$ cat config.mk
export PLATFORM = ihp-sg13g2
export DESIGN_NAME = qspi_dma_burst_engine_flat
export DESIGN_NICKNAME = d
export VERILOG_FILES = /design/src/rtl/qspi_dma_burst_engine_if.sv /design/src/rtl/qspi_dma_burst_engine.sv /design/src/flat_wrapper.sv
export SDC_FILE = /design/constraint.sdc
export NUM_CORES = 1
export LEC_CHECK = 0
export BUFFER_PORTS_ARGS = -buffer_cell sg13g2_buf_2
export CORE_MARGIN = 20
export CORE_UTILIZATION = 45
export CTS_CLUSTER_DIAMETER = 100
export CTS_CLUSTER_SIZE = 4
export DETAILED_ROUTE_END_ITERATION = 10
export PLACE_DENSITY = 0.73
export SYNTH_ARGS = -nofsm -noshare
export SYNTH_HDL_FRONTEND = slang
export SYNTH_SLANG_ARGS = --single-unit
$ cat constraint.sdc
create_clock -name clk -period 2.2 [get_ports clk]
set_clock_uncertainty 0.15 [all_clocks]
set_input_delay 0 -clock clk [delete_from_list [all_inputs] [get_ports clk]]
set_output_delay 0 -clock clk [all_outputs]
set_load 0.01 [all_outputs]
$ cat src/rtl/qspi_dma_burst_engine_if.sv
`default_nettype none
// ============================================================================
//  Module      : qspi_dma_burst_engine_if
//  Description : AXI4 read/write channel bundle between the QSPI DMA burst
//                engine (master) and the system interconnect (slave).
//  Revision    : 1.0 - initial release
// ============================================================================
interface qspi_dma_burst_engine_if #(
    parameter int ADDR_WIDTH = 32,
    parameter int DATA_WIDTH = 32
);
    localparam int c_BYTES = DATA_WIDTH / 8;

    // Write address channel
    logic [ADDR_WIDTH-1:0] awaddr_o;
    logic [7:0]            awlen_o;
    logic [1:0]            awburst_o;
    logic                  awvalid_o;
    logic                  awready_i;
    // Write data channel
    logic [DATA_WIDTH-1:0] wdata_o;
    logic [c_BYTES-1:0]    wstrb_o;
    logic                  wlast_o;
    logic                  wvalid_o;
    logic                  wready_i;
    // Write response channel
    logic [1:0]            bresp_i;
    logic                  bvalid_i;
    logic                  bready_o;
    // Read address channel
    logic [ADDR_WIDTH-1:0] araddr_o;
    logic [7:0]            arlen_o;
    logic [1:0]            arburst_o;
    logic                  arvalid_o;
    logic                  arready_i;
    // Read data channel
    logic [DATA_WIDTH-1:0] rdata_i;
    logic [1:0]            rresp_i;
    logic                  rlast_i;
    logic                  rvalid_i;
    logic                  rready_o;

    modport master (
        output awaddr_o, awlen_o, awburst_o, awvalid_o,
        input  awready_i,
        output wdata_o, wstrb_o, wlast_o, wvalid_o,
        input  wready_i,
        input  bresp_i, bvalid_i,
        output bready_o,
        output araddr_o, arlen_o, arburst_o, arvalid_o,
        input  arready_i,
        input  rdata_i, rresp_i, rlast_i, rvalid_i,
        output rready_o
    );

    modport slave (
        input  awaddr_o, awlen_o, awburst_o, awvalid_o,
        output awready_i,
        input  wdata_o, wstrb_o, wlast_o, wvalid_o,
        output wready_i,
        output bresp_i, bvalid_i,
        input  bready_o,
        input  araddr_o, arlen_o, arburst_o, arvalid_o,
        output arready_i,
        output rdata_i, rresp_i, rlast_i, rvalid_i,
        input  rready_o
    );
endinterface
`default_nettype wire

$ cat src/rtl/qspi_dma_burst_engine.sv
`default_nettype none
// ============================================================================
//  Module      : qspi_dma_burst_engine
//  Description : Multi-beat AXI4 DMA between system memory and the QSPI
//                TX/RX FIFOs with byte-granular lengths, 4 KB splitting,
//                FIFO-space gated burst issue and error abort.
//  Revision    : 1.0 - initial release
// ============================================================================
module qspi_dma_burst_engine #(
    parameter int ADDR_WIDTH    = 32,
    parameter int DATA_WIDTH    = 32,
    parameter int TX_FIFO_DEPTH = 16,
    parameter int LEVEL_WIDTH   = 5,
    parameter int MAX_BURST     = 16
) (
    input  wire logic                   clk,
    input  wire logic                   resetn,
    input  wire logic                   start_i,
    input  wire logic                   dir_i,
    input  wire logic [7:0]             burst_i,
    input  wire logic                   incr_addr_i,
    input  wire logic [ADDR_WIDTH-1:0]  addr_i,
    input  wire logic [31:0]            len_i,
    input  wire logic [LEVEL_WIDTH-1:0] tx_level_i,
    output logic      [DATA_WIDTH-1:0]  fifo_tx_data_o,
    output logic                        fifo_tx_we_o,
    input  wire logic [LEVEL_WIDTH-1:0] rx_level_i,
    input  wire logic [DATA_WIDTH-1:0]  fifo_rx_data_i,
    output logic                        fifo_rx_re_o,
    output logic                        done_o,
    output logic                        err_o,
    output logic                        busy_o,
    qspi_dma_burst_engine_if.master     axi
);

    localparam int c_BYTES = DATA_WIDTH / 8;
    localparam int c_LGB   = $clog2(c_BYTES);

    typedef enum logic [3:0] {
        S_IDLE   = 4'd0,
        S_CALC   = 4'd1,
        S_AR     = 4'd2,
        S_R      = 4'd3,
        S_AW     = 4'd4,
        S_WFETCH = 4'd5,
        S_WDATA  = 4'd6,
        S_B      = 4'd7,
        S_DONE   = 4'd8
    } state_t;

    state_t                r_state;
    state_t                w_next;

    logic [ADDR_WIDTH-1:0] r_addr;
    logic [31:0]           r_beats_left;
    logic [c_LGB-1:0]      r_tail;
    logic                  r_dir;
    logic                  r_incr;
    logic [8:0]            r_burst;
    logic [8:0]            r_n;
    logic [8:0]            r_beat_cnt;
    logic                  r_err;
    logic [DATA_WIDTH-1:0] r_wdata;
    logic                  r_fetch_ph;

    logic [32:0]           w_len_round;
    logic [31:0]           w_start_beats;
    logic [8:0]            w_burst_clamp;
    logic [31:0]           w_to_4k;
    logic [8:0]            w_n;
    logic                  w_gate;
    logic                  w_r_end;
    logic                  w_b_end;
    logic                  w_burst_end;
    logic                  w_resp_err;
    logic                  w_err_next;
    logic                  w_more;
    logic                  w_wlast;
    logic                  w_last_xfer_beat;
    logic [c_BYTES-1:0]    w_tail_mask;

    // Start-time derivations: beat count rounded up, burst request clamped to 1..MAX_BURST
    assign w_len_round   = {1'b0, len_i} + 33'(c_BYTES - 1);
    assign w_start_beats = 32'(w_len_round >> c_LGB);
    assign w_burst_clamp = (burst_i == 8'd0)                   ? 9'd1 :
                           ({1'b0, burst_i} > 9'(MAX_BURST))   ? 9'(MAX_BURST) :
                                                                 {1'b0, burst_i};

    // Beats remaining before the current address crosses a 4 KB page
    assign w_to_4k = (32'd4096 - {20'd0, r_addr[11:0]}) >> c_LGB;

    // Burst size for the next transaction: min(beats left, burst, 4 KB room)
    always_comb begin
        w_n = r_burst;
        if (r_beats_left < {23'd0, r_burst})
            w_n = r_beats_left[8:0];
        if (r_incr && (w_to_4k < {23'd0, w_n}))
            w_n = w_to_4k[8:0];
    end

    // Only issue a burst once the FIFO can absorb/supply all of its beats
    assign w_gate = r_dir ? (32'(rx_level_i) >= 32'(w_n))
                          : ((32'(tx_level_i) + 32'(w_n)) <= 32'(TX_FIFO_DEPTH));

    assign w_r_end     = (r_state == S_R) && axi.rvalid_i && axi.rlast_i;
    assign w_b_end     = (r_state == S_B) && axi.bvalid_i;
    assign w_burst_end = w_r_end || w_b_end;
    assign w_resp_err  = ((r_state == S_R) && axi.rvalid_i && (axi.rresp_i != 2'b00)) ||
                         ((r_state == S_B) && axi.bvalid_i && (axi.bresp_i != 2'b00));
    assign w_err_next  = r_err || w_resp_err;
    assign w_more      = (r_beats_left != {23'd0, r_n});

    assign w_wlast          = (r_beat_cnt == (r_n - 9'd1));
    assign w_last_xfer_beat = ((32'(r_beat_cnt) + 32'd1) == r_beats_left);

    // Byte lanes carrying valid data on a partial final beat
    always_comb begin
        w_tail_mask = '0;
        for (int i = 0; i < c_BYTES; i++)
            w_tail_mask[i] = (i < int'(r_tail));
    end

    // State register
    always_ff @(posedge clk) begin
        if (!resetn) r_state <= S_IDLE;
        else         r_state <= w_next;
    end

    // Next-state logic
    always_comb begin
        w_next = r_state;
        case (r_state)
            S_IDLE:   if (start_i) w_next = (len_i == 32'd0) ? S_DONE : S_CALC;
            S_CALC:   if (w_gate) w_next = r_dir ? S_AW : S_AR;
            S_AR:     if (axi.arready_i) w_next = S_R;
            S_R:      if (w_r_end) w_next = (w_more && !w_err_next) ? S_CALC : S_DONE;
            S_AW:     if (axi.awready_i) w_next = S_WFETCH;
            S_WFETCH: if (r_fetch_ph) w_next = S_WDATA;
            S_WDATA:  if (axi.wready_i) w_next = w_wlast ? S_B : S_WFETCH;
            S_B:      if (w_b_end) w_next = (w_more && !w_err_next) ? S_CALC : S_DONE;
            S_DONE:   w_next = S_IDLE;
            default:  w_next = S_IDLE;
        endcase
    end

    // Transfer bookkeeping: address, beat counters, fetched write word, error flag
    always_ff @(posedge clk) begin
        if (!resetn) begin
            r_addr       <= '0;
            r_beats_left <= '0;
            r_tail       <= '0;
            r_dir        <= 1'b0;
            r_incr       <= 1'b0;
            r_burst      <= 9'd1;
            r_n          <= '0;
            r_beat_cnt   <= '0;
            r_err        <= 1'b0;
            r_wdata      <= '0;
            r_fetch_ph   <= 1'b0;
        end else begin
            case (r_state)
                S_IDLE: begin
                    if (start_i) begin
                        r_addr       <= addr_i & ~ADDR_WIDTH'(c_BYTES - 1);
                        r_beats_left <= w_start_beats;
                        r_tail       <= len_i[c_LGB-1:0];
                        r_dir        <= dir_i;
                        r_incr       <= incr_addr_i;
                        r_burst      <= w_burst_clamp;
                        r_err        <= 1'b0;
                    end
                end
                S_CALC: begin
                    r_n        <= w_n;
                    r_beat_cnt <= '0;
                    r_fetch_ph <= 1'b0;
                end
                S_WFETCH: begin
                    // Pop on the first cycle, RX FIFO data is valid on the second
                    r_fetch_ph <= ~r_fetch_ph;
                    if (r_fetch_ph)
                        r_wdata <= fifo_rx_data_i;
                end
                S_WDATA: begin
                    if (axi.wready_i)
                        r_beat_cnt <= r_beat_cnt + 9'd1;
                end
                default: ;
            endcase

            if (w_resp_err)
                r_err <= 1'b1;

            if (w_burst_end) begin
                r_beats_left <= r_beats_left - {23'd0, r_n};
                if (r_incr)
                    r_addr <= r_addr + (ADDR_WIDTH'(r_n) << c_LGB);
            end
        end
    end

    // AXI read channels
    assign axi.arvalid_o = (r_state == S_AR);
    assign axi.araddr_o  = axi.arvalid_o ? r_addr : '0;
    assign axi.arlen_o   = axi.arvalid_o ? 8'(r_n - 9'd1) : 8'd0;
    assign axi.arburst_o = (axi.arvalid_o && r_incr) ? 2'b01 : 2'b00;
    assign axi.rready_o  = (r_state == S_R);

    // AXI write channels
    assign axi.awvalid_o = (r_state == S_AW);
    assign axi.awaddr_o  = axi.awvalid_o ? r_addr : '0;
    assign axi.awlen_o   = axi.awvalid_o ? 8'(r_n - 9'd1) : 8'd0;
    assign axi.awburst_o = (axi.awvalid_o && r_incr) ? 2'b01 : 2'b00;
    assign axi.wvalid_o  = (r_state == S_WDATA);
    assign axi.wdata_o   = axi.wvalid_o ? r_wdata : '0;
    assign axi.wlast_o   = axi.wvalid_o && w_wlast;
    assign axi.wstrb_o   = !axi.wvalid_o                              ? '0 :
                           (w_last_xfer_beat && (r_tail != '0))       ? w_tail_mask :
                                                                        '1;
    assign axi.bready_o  = (r_state == S_B);

    // FIFO side and status
    assign fifo_tx_we_o   = (r_state == S_R) && axi.rvalid_i;
    assign fifo_tx_data_o = fifo_tx_we_o ? axi.rdata_i : '0;
    assign fifo_rx_re_o   = (r_state == S_WFETCH) && !r_fetch_ph;
    assign done_o         = (r_state == S_DONE);
    assign err_o          = (r_state == S_DONE) && r_err;
    assign busy_o         = (r_state != S_IDLE);

endmodule
`default_nettype wire

$ cat src/flat_wrapper.sv
// flat-port wrapper written by rule: the top's interface ports become plain ports
module qspi_dma_burst_engine_flat 
#(
    parameter int ADDR_WIDTH    = 32,
    parameter int DATA_WIDTH    = 32,
    parameter int TX_FIFO_DEPTH = 16,
    parameter int LEVEL_WIDTH   = 5,
    parameter int MAX_BURST     = 16
)
  (clk, resetn, start_i, dir_i, burst_i, incr_addr_i, addr_i, len_i, tx_level_i, fifo_tx_data_o, fifo_tx_we_o, rx_level_i, fifo_rx_data_i, fifo_rx_re_o, done_o, err_o, busy_o, axi_awaddr_o, axi_awlen_o, axi_awburst_o, axi_awvalid_o, axi_awready_i, axi_wdata_o, axi_wstrb_o, axi_wlast_o, axi_wvalid_o, axi_wready_i, axi_bresp_i, axi_bvalid_i, axi_bready_o, axi_araddr_o, axi_arlen_o, axi_arburst_o, axi_arvalid_o, axi_arready_i, axi_rdata_i, axi_rresp_i, axi_rlast_i, axi_rvalid_i, axi_rready_o);
  qspi_dma_burst_engine_if #(.ADDR_WIDTH(ADDR_WIDTH), .DATA_WIDTH(DATA_WIDTH)) axi_i ();
  input  wire logic clk;
  input  wire logic resetn;
  input  wire logic start_i;
  input  wire logic dir_i;
  input  wire logic [7:0] burst_i;
  input  wire logic incr_addr_i;
  input  wire logic [ADDR_WIDTH-1:0] addr_i;
  input  wire logic [31:0] len_i;
  input  wire logic [LEVEL_WIDTH-1:0] tx_level_i;
  output logic      [DATA_WIDTH-1:0] fifo_tx_data_o;
  output logic fifo_tx_we_o;
  input  wire logic [LEVEL_WIDTH-1:0] rx_level_i;
  input  wire logic [DATA_WIDTH-1:0] fifo_rx_data_i;
  output logic fifo_rx_re_o;
  output logic done_o;
  output logic err_o;
  output logic busy_o;
  output wire logic [$bits(axi_i.awaddr_o)-1:0] axi_awaddr_o;
  output wire logic [$bits(axi_i.awlen_o)-1:0] axi_awlen_o;
  output wire logic [$bits(axi_i.awburst_o)-1:0] axi_awburst_o;
  output wire logic [$bits(axi_i.awvalid_o)-1:0] axi_awvalid_o;
  input wire logic [$bits(axi_i.awready_i)-1:0] axi_awready_i;
  output wire logic [$bits(axi_i.wdata_o)-1:0] axi_wdata_o;
  output wire logic [$bits(axi_i.wstrb_o)-1:0] axi_wstrb_o;
  output wire logic [$bits(axi_i.wlast_o)-1:0] axi_wlast_o;
  output wire logic [$bits(axi_i.wvalid_o)-1:0] axi_wvalid_o;
  input wire logic [$bits(axi_i.wready_i)-1:0] axi_wready_i;
  input wire logic [$bits(axi_i.bresp_i)-1:0] axi_bresp_i;
  input wire logic [$bits(axi_i.bvalid_i)-1:0] axi_bvalid_i;
  output wire logic [$bits(axi_i.bready_o)-1:0] axi_bready_o;
  output wire logic [$bits(axi_i.araddr_o)-1:0] axi_araddr_o;
  output wire logic [$bits(axi_i.arlen_o)-1:0] axi_arlen_o;
  output wire logic [$bits(axi_i.arburst_o)-1:0] axi_arburst_o;
  output wire logic [$bits(axi_i.arvalid_o)-1:0] axi_arvalid_o;
  input wire logic [$bits(axi_i.arready_i)-1:0] axi_arready_i;
  input wire logic [$bits(axi_i.rdata_i)-1:0] axi_rdata_i;
  input wire logic [$bits(axi_i.rresp_i)-1:0] axi_rresp_i;
  input wire logic [$bits(axi_i.rlast_i)-1:0] axi_rlast_i;
  input wire logic [$bits(axi_i.rvalid_i)-1:0] axi_rvalid_i;
  output wire logic [$bits(axi_i.rready_o)-1:0] axi_rready_o;
  assign axi_awaddr_o = axi_i.awaddr_o;
  assign axi_awlen_o = axi_i.awlen_o;
  assign axi_awburst_o = axi_i.awburst_o;
  assign axi_awvalid_o = axi_i.awvalid_o;
  assign axi_i.awready_i = axi_awready_i;
  assign axi_wdata_o = axi_i.wdata_o;
  assign axi_wstrb_o = axi_i.wstrb_o;
  assign axi_wlast_o = axi_i.wlast_o;
  assign axi_wvalid_o = axi_i.wvalid_o;
  assign axi_i.wready_i = axi_wready_i;
  assign axi_i.bresp_i = axi_bresp_i;
  assign axi_i.bvalid_i = axi_bvalid_i;
  assign axi_bready_o = axi_i.bready_o;
  assign axi_araddr_o = axi_i.araddr_o;
  assign axi_arlen_o = axi_i.arlen_o;
  assign axi_arburst_o = axi_i.arburst_o;
  assign axi_arvalid_o = axi_i.arvalid_o;
  assign axi_i.arready_i = axi_arready_i;
  assign axi_i.rdata_i = axi_rdata_i;
  assign axi_i.rresp_i = axi_rresp_i;
  assign axi_i.rlast_i = axi_rlast_i;
  assign axi_i.rvalid_i = axi_rvalid_i;
  assign axi_rready_o = axi_i.rready_o;
  qspi_dma_burst_engine #(.ADDR_WIDTH(ADDR_WIDTH), .DATA_WIDTH(DATA_WIDTH), .TX_FIFO_DEPTH(TX_FIFO_DEPTH), .LEVEL_WIDTH(LEVEL_WIDTH), .MAX_BURST(MAX_BURST)) u_core (.clk(clk), .resetn(resetn), .start_i(start_i), .dir_i(dir_i), .burst_i(burst_i), .incr_addr_i(incr_addr_i), .addr_i(addr_i), .len_i(len_i), .tx_level_i(tx_level_i), .fifo_tx_data_o(fifo_tx_data_o), .fifo_tx_we_o(fifo_tx_we_o), .rx_level_i(rx_level_i), .fifo_rx_data_i(fifo_rx_data_i), .fifo_rx_re_o(fifo_rx_re_o), .done_o(done_o), .err_o(err_o), .busy_o(busy_o), .axi(axi_i));
endmodule
==> results_dict.tcl, run 1 <==
set metrics [dict create \
    status "finished with violations" \
    violations "fanout limit, setup timing" \
    rsz0062_at_grt "yes" \
    yosys_warnings 1 \
    cts_buffer_depth 3 \
    crit_buf_inv 2 \
    reg2reg_depth 13 \
    wl_metal2_mm 29.1 \
    first_pass_iters 5 \
    multi_input_area_um2 10700 \
    synth_area_per_cell_um2 13.4 \
    hp-class "in -> reg" \
    dpl.hpwl_mm 41.8 \
    antenna_found_initial 0 \
    drive_gt1_share_pct 23.0 \
    drv_fanout 1 \
    boundaryPins 324 \
    critPathSlowestCell "or4_1" \
    mostFrequentLayoutCells "buf_2 (351), buf_1 (232), and2_1 (169), dlygate4sd3_1 (155), nor2_1 (142)" \
    grt_pass1_wl_mm 84.0 \
    final_common_cell "buf_2" \
    via_per_inst 5.77 \
    crit_path_max_incr_delay_ns 0.22 \
    cp-startpoint "u_core.r_beats_left[23]" \
    regToRegSetupSlack_ns -0.22 \
    metal4_length_mm 3.39 \
    route.detailed.drc 0 \
    setup_viol 7 \
    nets 2315 \
    drtIter0Drc 792 \
    worst_pin_slew_ns 0.339 \
    max_cap_viol_count 0 \
    ant_nets 0 \
    clk_latency_ns 0.37 \
    cts-buffers-inserted 49 \
    cp-endpoint "u_core.r_state[1]" \
    wl_per_cell_um 26.7 \
    tapCellCount 0 \
    grt_usage_pct 12.4 \
    first_global_vias 12000 \
    critPathTopFamily "simple AND/OR/NAND/NOR gates" \
    gp_congestion 0.617 \
    drt-total-wl_mm 57.5 \
    synth_area_leaders "dfrbpq_1 (35%), and2_1 (8.7%), nor2_1 (6.0%), mux2_1 (5.7%), o21ai_1 (4.6%)" \
    worst-setup-path-type "reg -> reg" \
    yosys.cell_types.count 35 \
    diodes 0 \
    coreArea_um2 39300 \
    grt-ovfl-total 0 \
    clkTransAtPathRegs_ns 0.03 \
    cts.sinks 128 \
    crit_arrival_ns 2.53 \
    max-slew-margin-rel_pct 86.5 \
    synthCells 1351 \
    ctsRootBufferMaster "buf_8" \
    grt_max_degree 17 \
    yosysSeqAreaShare_pct 34.6 \
    finalCritPeriodShare_pct 110 \
    fp.dieH_um 241 \
    cp_num_cells 13 \
    setup_ws_ns -0.225 \
    cellLeakagePower_nw 959 \
    die_x_um 241 \
    cp-end-kind "register" \
    cp_max_fo 5 \
    cts_tree "built" \
    ys_ff_latch 128 \
    fill_cells 1869 \
    crit_path_start_kind "register" \
    p_per_area_nw_per_um2 342 \
    max_freq_mhz 412 \
    post-place-ws_ns -0.301 \
    final_hold_viol_count 0 \
    rr_startpoint "u_core.r_beats_left[23]" \
    synth.top_cell.area_share_pct 34.6 \
    utilization_pct 70.0 \
    dr_wl_metal3_mm 25.0 \
    die_area_um2 57900 \
    required_ns 2.30 \
    crit_chain "or4_1 > or4_1 > nor3_2 > o21ai_1 > and2_1 > a221oi_1 > buf_2 > mux2_2 > buf_2 > a221oi_1 > nor4_2 > nand2b_2 > mux2_1" \
    rows 52 \
    port_buffers 319 \
    htree_levels 5 \
    seq_area_um2 6290 \
    start_util_pct 46.0 \
    fin_crit_ns 2.42 \
    yosysTopAreaCell "dfrbpq_1" \
    synth_area_um2 18100 \
    num_vias 12400 \
    ir_worst_vdd_mv 15.3 \
    timing.rr.end "u_core.r_state[1]" \
    area_delta_synth_final_pct 52.1 \
    maxSlewViolCount 0 \
]
==> logic make-up (layout without fill, tap and decap cells) <==
family          Yosys count  after routing  share of synthesized area, %
simple gates            665            665                          32.6
compound gates          246            246                          13.8
buf+inv                 179            855                          7.27
flops                   128            128                          34.6
xor+xnor                 74             74                          5.93
mux                      57             57                          5.71
other cells               2            130                        0.0802
==> cells in the mapped netlist <==
cell and number:
or4_1 7, buf_4 6, inv_1 52, nor3_1 45
nand3_1 46, buf_1 108, tiehi 1, nor4_2 5
nand2_1 109, xnor2_1 51, a21o_1 14, nor2_1 149
and2_1 174, a22oi_1 24, dfrbpq_1 128, nand2b_2 1
a21oi_1 85, mux2_1 57, or2_1 10, nor3_2 4
buf_2 10, nor4_1 28, buf_8 3, nor2b_1 17
o21ai_1 92, or3_1 1, a221oi_1 31, and4_1 4
tielo 1, nand2b_1 23, and3_1 16, nor2b_2 2
nand3b_1 9, xor2_1 23, nand4_1 15
==> worst reg2reg max path: cells and delay by family (launching register included) <==
family | cells | stage delay, ns
muxes | 2 | 0.37
buffers and inverters | 2 | 0.24
AOI/OAI and AO/OA | 3 | 0.43
DFF | 1 | 0.17
and+or+nand+nor | 6 | 0.94
==> metal layers <==
metal / track usage [%] / vias to the layer above / share of wire (%)
Metal1: - / 6161 / -
Metal2: 31.0 / 5725 / 51
Metal3: 19.3 / 548 / 43
Metal4: 0.578 / 4 / 5.9
Metal5: 0 / - / 0.030
==> report_power, final <==
part	switching [mW]	internal, mW
registers	0.169	3.53
logic	1.49	1.15
clock network	0.909	2.17
total	2.57	6.85
==> repair_timing <==
action	CTS	global route
hold endpoints to repair	114	0
setup buffers	9	45
gates resized for setup	18	85
pin swaps	10	57
endpoints found under the setup margin	38	116
hold buffers	156	0
==> sequential cells by signal, summed over array words and instances, names as in the netlist <==
register and cells:
u_core.r_n 8, u_core.r_beat_cnt 9, u_core.r_addr 32, u_core.r_burst 5, u_core.r_incr 1, u_core.r_tail 2
u_core.r_err 1, u_core.r_state 4, u_core.r_beats_left 32, u_core.r_wdata 32, u_core.r_dir 1, u_core.r_fetch_ph 1
==> cell type report <==
class                      instances  share of cell area [%]
inverter                          52                    1.07
clock buffer                      52                    5.54
multi-input combinational       1042                    39.0
tie                              130                    3.43
timing repair buffer             751                    28.1
sequential                       128                    22.8
==> through the flow <==
stage / std cells / power, mW / cell area, µm² / hold slack, ns / setup TNS (ns)
after CTS: 2112 / 9.23 / 26800 / 0.00973 / -1.02
after global placement: 1895 / 5.91 / 22600 / 0.0226 / -0.797
after global routing: 2155 / 9.80 / 27500 / 0.0194 / -3.35
after floorplan: 1479 / 5.11 / 19100 / -0.0793 / -0.0485
after detailed placement: 1895 / 5.97 / 22600 / 0.0315 / -1.35
final: 2155 / 9.42 / 27500 / 0.0387 / -0.871
==> how the worst min path moves through the flow <==
stage / startpoint / end / cells past startpoint / slack (ns)
final: addr_i[20] / u_core.r_addr[20] / 4 / 0.04
after global routing: addr_i[20] / u_core.r_addr[20] / 4 / 0.02
after CTS: axi_rresp_i[1] / u_core.r_state[3] / 6 / 0.01
after detailed placement: addr_i[20] / u_core.r_addr[20] / 3 / 0.03
after global placement: addr_i[27] / u_core.r_addr[27] / 3 / 0.02
after floorplan: axi_rdata_i[0] / fifo_tx_data_o[0] / 1 / -0.08
(Power assumes the default switching activity.)
==> run 2: changes to the inputs <==
--- a/config.mk
+++ b/config.mk
@@ -6,12 +6,13 @@
 export NUM_CORES = 1
 export LEC_CHECK = 0
 export BUFFER_PORTS_ARGS = -buffer_cell sg13g2_buf_2
+export CORE_ASPECT_RATIO = 1.25
 export CORE_MARGIN = 20
 export CORE_UTILIZATION = 45
 export CTS_CLUSTER_DIAMETER = 100
 export CTS_CLUSTER_SIZE = 4
 export DETAILED_ROUTE_END_ITERATION = 10
-export PLACE_DENSITY = 0.73
+export PLACE_DENSITY = 0.69
 export SYNTH_ARGS = -nofsm -noshare
 export SYNTH_HDL_FRONTEND = slang
 export SYNTH_SLANG_ARGS = --single-unit
==> run 2 against run 1 <==
The flow still finishes with violations (fanout limit, setup timing); sequential power is essentially flat; register-to-register slack worse by 0.03 ns; first-iteration DRC count shrank 17%; core utilization shrank 0.19 points; sequential share of layout area up 0.11 points; clock power about the same; non-clock buffer count shrank 6; cell area decreased by 0.50%; global-route usage down 0.096 points; via count down 3.0%; worst hold slack lost 0.0044 ns; critical path type unchanged; highest routed layer unchanged.
==> results_dict.tcl, run 2 (synthesis results as in run 1) <==
set metrics [dict create \
    finalCritPeriodShare_pct 112 \
    rows 58 \
    wl_per_cell_um 26.0 \
    hp-class "in -> reg" \
    grt_pass1_wl_mm 82.4 \
    max-slew-margin-rel_pct 88.1 \
    ctsRootBufferMaster "buf_8" \
    p_sw_share_pct 27.1 \
    ir_worst_vdd_mv 21.2 \
    cts_tree "built" \
    fp.dieH_um 264 \
    first_pass_iters 5 \
    cellLeakagePower_nw 966 \
    final_hold_viol_count 0 \
    wl_metal2_mm 28.7 \
    crit_buf_inv 5 \
    nets 2309 \
    gp_congestion 0.617 \
    final_common_cell "buf_2" \
    finalNonFillerCells 2149 \
    max_cap_viol_count 0 \
    violations "fanout limit, setup timing" \
    num_vias 12100 \
    cp_max_fo 4 \
    setup_ws_ns -0.257 \
    crit_arrival_ns 2.56 \
    route.detailed.drc 0 \
    cp-end-kind "register" \
    die_area_um2 58000 \
    cts_buffer_depth 3 \
    utilization_pct 69.8 \
    worst_pin_slew_ns 0.300 \
    boundaryPins 324 \
    clockPowerShare_pct 32.6 \
    grt_usage_pct 12.3 \
    clk_latency_ns 0.38 \
    coreArea_um2 39300 \
    clkTransAtPathRegs_ns 0.02 \
    area_delta_synth_final_pct 51.3 \
    start_util_pct 46.1 \
    port_buffers 319 \
    drive_gt1_share_pct 23.3 \
    cts.sinks 128 \
    dpl.hpwl_mm 41.8 \
    cts-buffers-inserted 49 \
    combPwrFrac_pct 28.0 \
    die_x_um 219 \
    total_power_mw 9.39 \
    setup_viol 16 \
    worst-setup-path-type "reg -> reg" \
    crit_path_max_incr_delay_ns 0.22 \
    setup-tns-final_ns -1.41 \
    p_per_area_nw_per_um2 343 \
    drt-total-wl_mm 56.0 \
    maxSlewViolCount 0 \
    grt_max_degree 17 \
    crit_path_start_kind "register" \
    critPathSlowestCell "or4_1" \
    crit_chain "or4_1 > or4_1 > nor3_2 > buf_8 > o21ai_1 > buf_1 > nor3_2 > a221oi_1 > buf_2 > buf_1 > and2_1 > nor4_1 > a21oi_1 > nor4_2 > nand2b_2 > buf_1 > nor3_2" \
    p_int_mw 6.85 \
    status "finished with violations" \
    antenna_found_initial 0 \
    seqPwrFrac_pct 39.4 \
    drtIter0Drc 658 \
    required_ns 2.30 \
    first_global_vias 11800 \
    dp_cells 1910 \
    max_freq_mhz 407 \
    mostFrequentLayoutCells "buf_2 (355), buf_1 (237), and2_1 (167), dlygate4sd3_1 (141), nor2_1 (139)" \
    diodes 0 \
    power_switching_mw 2.54 \
    hold_slack_ns 0.0343 \
    via_per_inst 5.61 \
    fin_crit_ns 2.46 \
    drv_fanout 1 \
    rsz0062_at_grt "yes" \
    grt-ovfl-total 0 \
    dr_wl_metal3_mm 24.6 \
    tapCellCount 0 \
    metal4_length_mm 2.67 \
    largestRegisters "u_core.r_addr (32), u_core.r_beats_left (32), u_core.r_wdata (32)" \
    ant_nets 0 \
    critPathTopFamily "simple AND/OR/NAND/NOR gates" \
    htree_levels 5 \
]
==> run 2: changes by cell type in the layout (fill, tap and decap cells not counted), sizes merged <==
cell,previous run,this run
dlygate4sd3,155,141
buf,648,656
==> run 2: per-stage QoR <==
stage	worst slack (ns)	cell area (µm²)
after floorplan	-0.0163	19100
after global placement	-0.212	22700
after detailed placement	-0.288	22700
after CTS	-0.243	26700
after global routing	-0.399	27400
final	-0.257	27400
==> run 2: area by class of cell <==
| type | instances | area (µm²) |
|---|---|---|
| Fill cell | 1864 | 11800 |
| Multi-Input combinational cell | 1042 | 10800 |
| Timing Repair Buffer | 745 | 7570 |
| Sequential cell | 128 | 6290 |
| Clock buffer | 52 | 1530 |
| Tie cell | 130 | 943 |
| Inverter | 52 | 287 |
==> run 2: timing repair <==
item,CTS,global route
pin swaps,11,56
setup endpoints to repair,14,109
gates resized for setup,17,88
endpoints found under the hold margin,116,1
hold buffers,140,1
setup buffers,13,43
==> run 2: power groups by stage <==
stage,clock network (mW),registers [mW],logic [mW]
final,3.06,3.70,2.63
after global routing,3.21,3.72,2.87
after CTS,3.09,3.69,2.47
after detailed placement,0,3.71,2.28
after global placement,0,3.70,2.24
after floorplan,0,3.64,1.47
==> run 2: final timing paths <==
path | startpoint | end | slack, ns | depth (start not counted)
max | u_core.r_beats_left[20] | u_core.r_state[3] | -0.26 | 17
min | addr_i[16] | u_core.r_addr[16] | 0.03 | 4
max reg2reg | u_core.r_beats_left[20] | u_core.r_state[3] | -0.26 | 17
min reg2reg | u_core.r_beats_left[30] | u_core.r_beats_left[30] | 0.16 | 2
==> run 2: layer usage <==
metal	share of wire (%)	vias to the layer above	global-route usage (%)
Metal1	-	6160	-
Metal2	51	5515	30.8
Metal3	44	388	19.1
Metal4	4.8	2	0.620
Metal5	0.0054	-	0
==> run 2: tightest hold or removal path, cell delays in order <==
cell and delay (ns):
dlygate4sd3_1 0.36, buf_2 0.08, nand2_1 0.03, a21oi_1 0.05
==> run 3: changes to the inputs <==
--- a/config.mk
+++ b/config.mk
@@ -7,12 +7,12 @@
 export LEC_CHECK = 0
 export BUFFER_PORTS_ARGS = -buffer_cell sg13g2_buf_2
 export CORE_ASPECT_RATIO = 1.25
-export CORE_MARGIN = 20
+export CORE_MARGIN = 22
 export CORE_UTILIZATION = 45
 export CTS_CLUSTER_DIAMETER = 100
 export CTS_CLUSTER_SIZE = 4
 export DETAILED_ROUTE_END_ITERATION = 10
-export PLACE_DENSITY = 0.69
+export PLACE_DENSITY = 0.66
 export SYNTH_ARGS = -nofsm -noshare
 export SYNTH_HDL_FRONTEND = slang
 export SYNTH_SLANG_ARGS = --single-unit
==> constraint.sdc (replaced) <==
create_clock -name clk -period 2.98 [get_ports clk]
set_clock_uncertainty 0.15 [all_clocks]
set_input_delay 0 -clock clk [delete_from_list [all_inputs] [get_ports clk]]
set_output_delay 0 -clock clk [all_outputs]
set_load 0.01 [all_outputs]
==> run 3 against run 2 <==
The flow finishes with violations (fanout limit); combinational power is 36% lower; core utilization shrank 5.2 points; cell count down 7.6%; wire length decreased by 4.5%; clock-buffer cell count down 3; first-iteration DRC count rose by 6.1%; sequential share of layout area rose by 1.4 points.
==> results_dict.tcl, run 3 (synthesis results as in run 1) <==
set metrics [dict create \
    status "finished with violations" \
    violations "fanout limit" \
    crit_path_start_kind "input port" \
    drtIter0Drc 698 \
    dr_wl_metal3_mm 24.2 \
    grt_max_degree 17 \
    die_x_um 223 \
    metal4_length_mm 2.16 \
    worst-setup-path-type "in -> reg" \
    crit_top_cell "dlygate4sd3_1" \
    gp_congestion 0.629 \
    port_buffers 319 \
    hold_path_depth 4 \
    start_util_pct 45.3 \
    crit_path_max_incr_delay_ns 0.40 \
    fp.dieH_um 268 \
    cp_max_fo 4 \
    grt_pass1_wl_mm 79.5 \
    mostFrequentLayoutCells "buf_2 (325), and2_1 (174), dlygate4sd3_1 (155), nor2_1 (149)" \
    setup-tns-final_ns 0 \
    maxSlewViolCount 0 \
    final_hold_viol_count 0 \
    drv_fanout 1 \
    tapCellCount 0 \
    first_global_vias 11200 \
    htree_levels 5 \
    wl_metal2_mm 27.1 \
    max_cap_viol_count 0 \
    drt-total-wl_mm 53.4 \
    grt_usage_pct 11.5 \
    num_vias 11500 \
    hold_slack_ns 0.0279 \
    cts_tree "built" \
    route.detailed.drc 0 \
    cts.sinks 128 \
    setup_viol 0 \
    first_pass_iters 5 \
    max-slew-margin-rel_pct 80.9 \
    clkTransAtPathRegs_ns 0.03 \
    finalCritPeriodShare_pct 97.7 \
    reg2reg_depth 16 \
    coreArea_um2 39900 \
    required_ns 3.09 \
    dpl.hpwl_mm 41.0 \
    fin_crit_ns 2.91 \
    cts-buffers-inserted 49 \
    drive_gt1_share_pct 19.7 \
    final_common_cell "buf_2" \
    cp_num_cells 15 \
    critPathTopFamily "simple AND/OR/NAND/NOR gates" \
    cp-end-kind "register" \
    hp-class "in -> reg" \
    p_per_area_nw_per_um2 261 \
    total_power_mw 6.73 \
    boundaryPins 324 \
    antenna_found_initial 0 \
    critPathSlowestCell "dlygate4sd3_1" \
    cts_buffer_depth 3 \
    finish.instance_area_um2 25800 \
    nets 2148 \
    wl_per_cell_um 26.9 \
    clk_latency_ns 0.38 \
    largestRegisters "u_core.r_addr (32), u_core.r_beats_left (32), u_core.r_wdata (32)" \
    crit_chain "dlygate4sd3_1 > buf_2 > o21ai_1 > or4_1 > nor4_2 > and2_1 > and3_1 > and3_1 > and2_1 > and4_1 > xor2_1 > dlygate4sd3_1 > a22oi_1 > nor3_1 > dlygate4sd3_1" \
    cellLeakagePower_nw 1070 \
    diodes 0 \
    worst_pin_slew_ns 0.479 \
    grt-ovfl-total 0 \
    crit_buf_inv 4 \
    die_area_um2 59900 \
    ir_worst_vdd_mv 5.02 \
    utilization_pct 64.6 \
    via_per_inst 5.77 \
    rows 59 \
    crit_arrival_ns 3.02 \
    maxUsedRoutingLayer "Metal5" \
    ctsRootBufferMaster "buf_8" \
    max_freq_mhz 344 \
    dpl_cell_area_um2 21600 \
    area_delta_synth_final_pct 42.4 \
    ant_nets 0 \
]
## run 3: metrics by stage
| stage | setup slack [ns] | cells |
|---|---|---|
| finish | 0.0690 | 1985 |
| floorplan | 0.701 | 1479 |
| CTS | 0.0319 | 1976 |
| detailed placement | 0.330 | 1772 |
| global route | -0.0304 | 1985 |
| global placement | 0.351 | 1772 |
## run 3: final timing paths
| check | slack (ns) | startpoint | endpoint |
|---|---|---|---|
| max | 0.07 | len_i[1] | u_core.r_beats_left[28] |
| min | 0.03 | addr_i[12] | u_core.r_addr[12] |
| max reg2reg | 0.15 | u_core.r_beats_left[13] | u_core.r_state[1] |
| min reg2reg | 0.16 | u_core.r_err | u_core.r_err |
## run 3: cell type report
cell class	count	area, µm²
sequential	128	6270
timing repair buffer	584	6240
clock buffer	49	1500
inverter	52	283
multi-input combinational	1042	10500
fill	2068	14100
tie	130	943
## run 3: worst register-to-register path, stage delays in order (launching register included)
cell           delay, ns
dfrbpq_1            0.20
nor4_2              0.23
nand4_1             0.14
buf_2               0.12
nor3_2              0.16
o21ai_1             0.12
buf_4               0.12
nor3_2              0.11
a221oi_1            0.09
buf_2               0.11
mux2_2              0.18
o21ai_1             0.07
a21o_1              0.12
dlygate4sd3_1       0.38
nor4_2              0.09
nand2b_2            0.14
mux2_1              0.17
## run 3: power breakdown
group	switching [mW]	internal, mW
sequential	0.179	2.60
combinational	0.931	0.754
clock	0.671	1.59
## run 3: timing repair
item / 4_1_cts / 5_1_grt
gates resized for setup: 0 / 7
setup buffers: 0 / 9
endpoints found under the hold margin: 114 / 0
hold buffers: 155 / 0
setup endpoints to repair: 0 / 5
## run 3: per-layer routing
metal	vias up	GRT usage (%)
Metal5	-	0
Metal4	4	0.330
Metal3	354	18.4
Metal2	5282	28.5
Metal1	5813	-
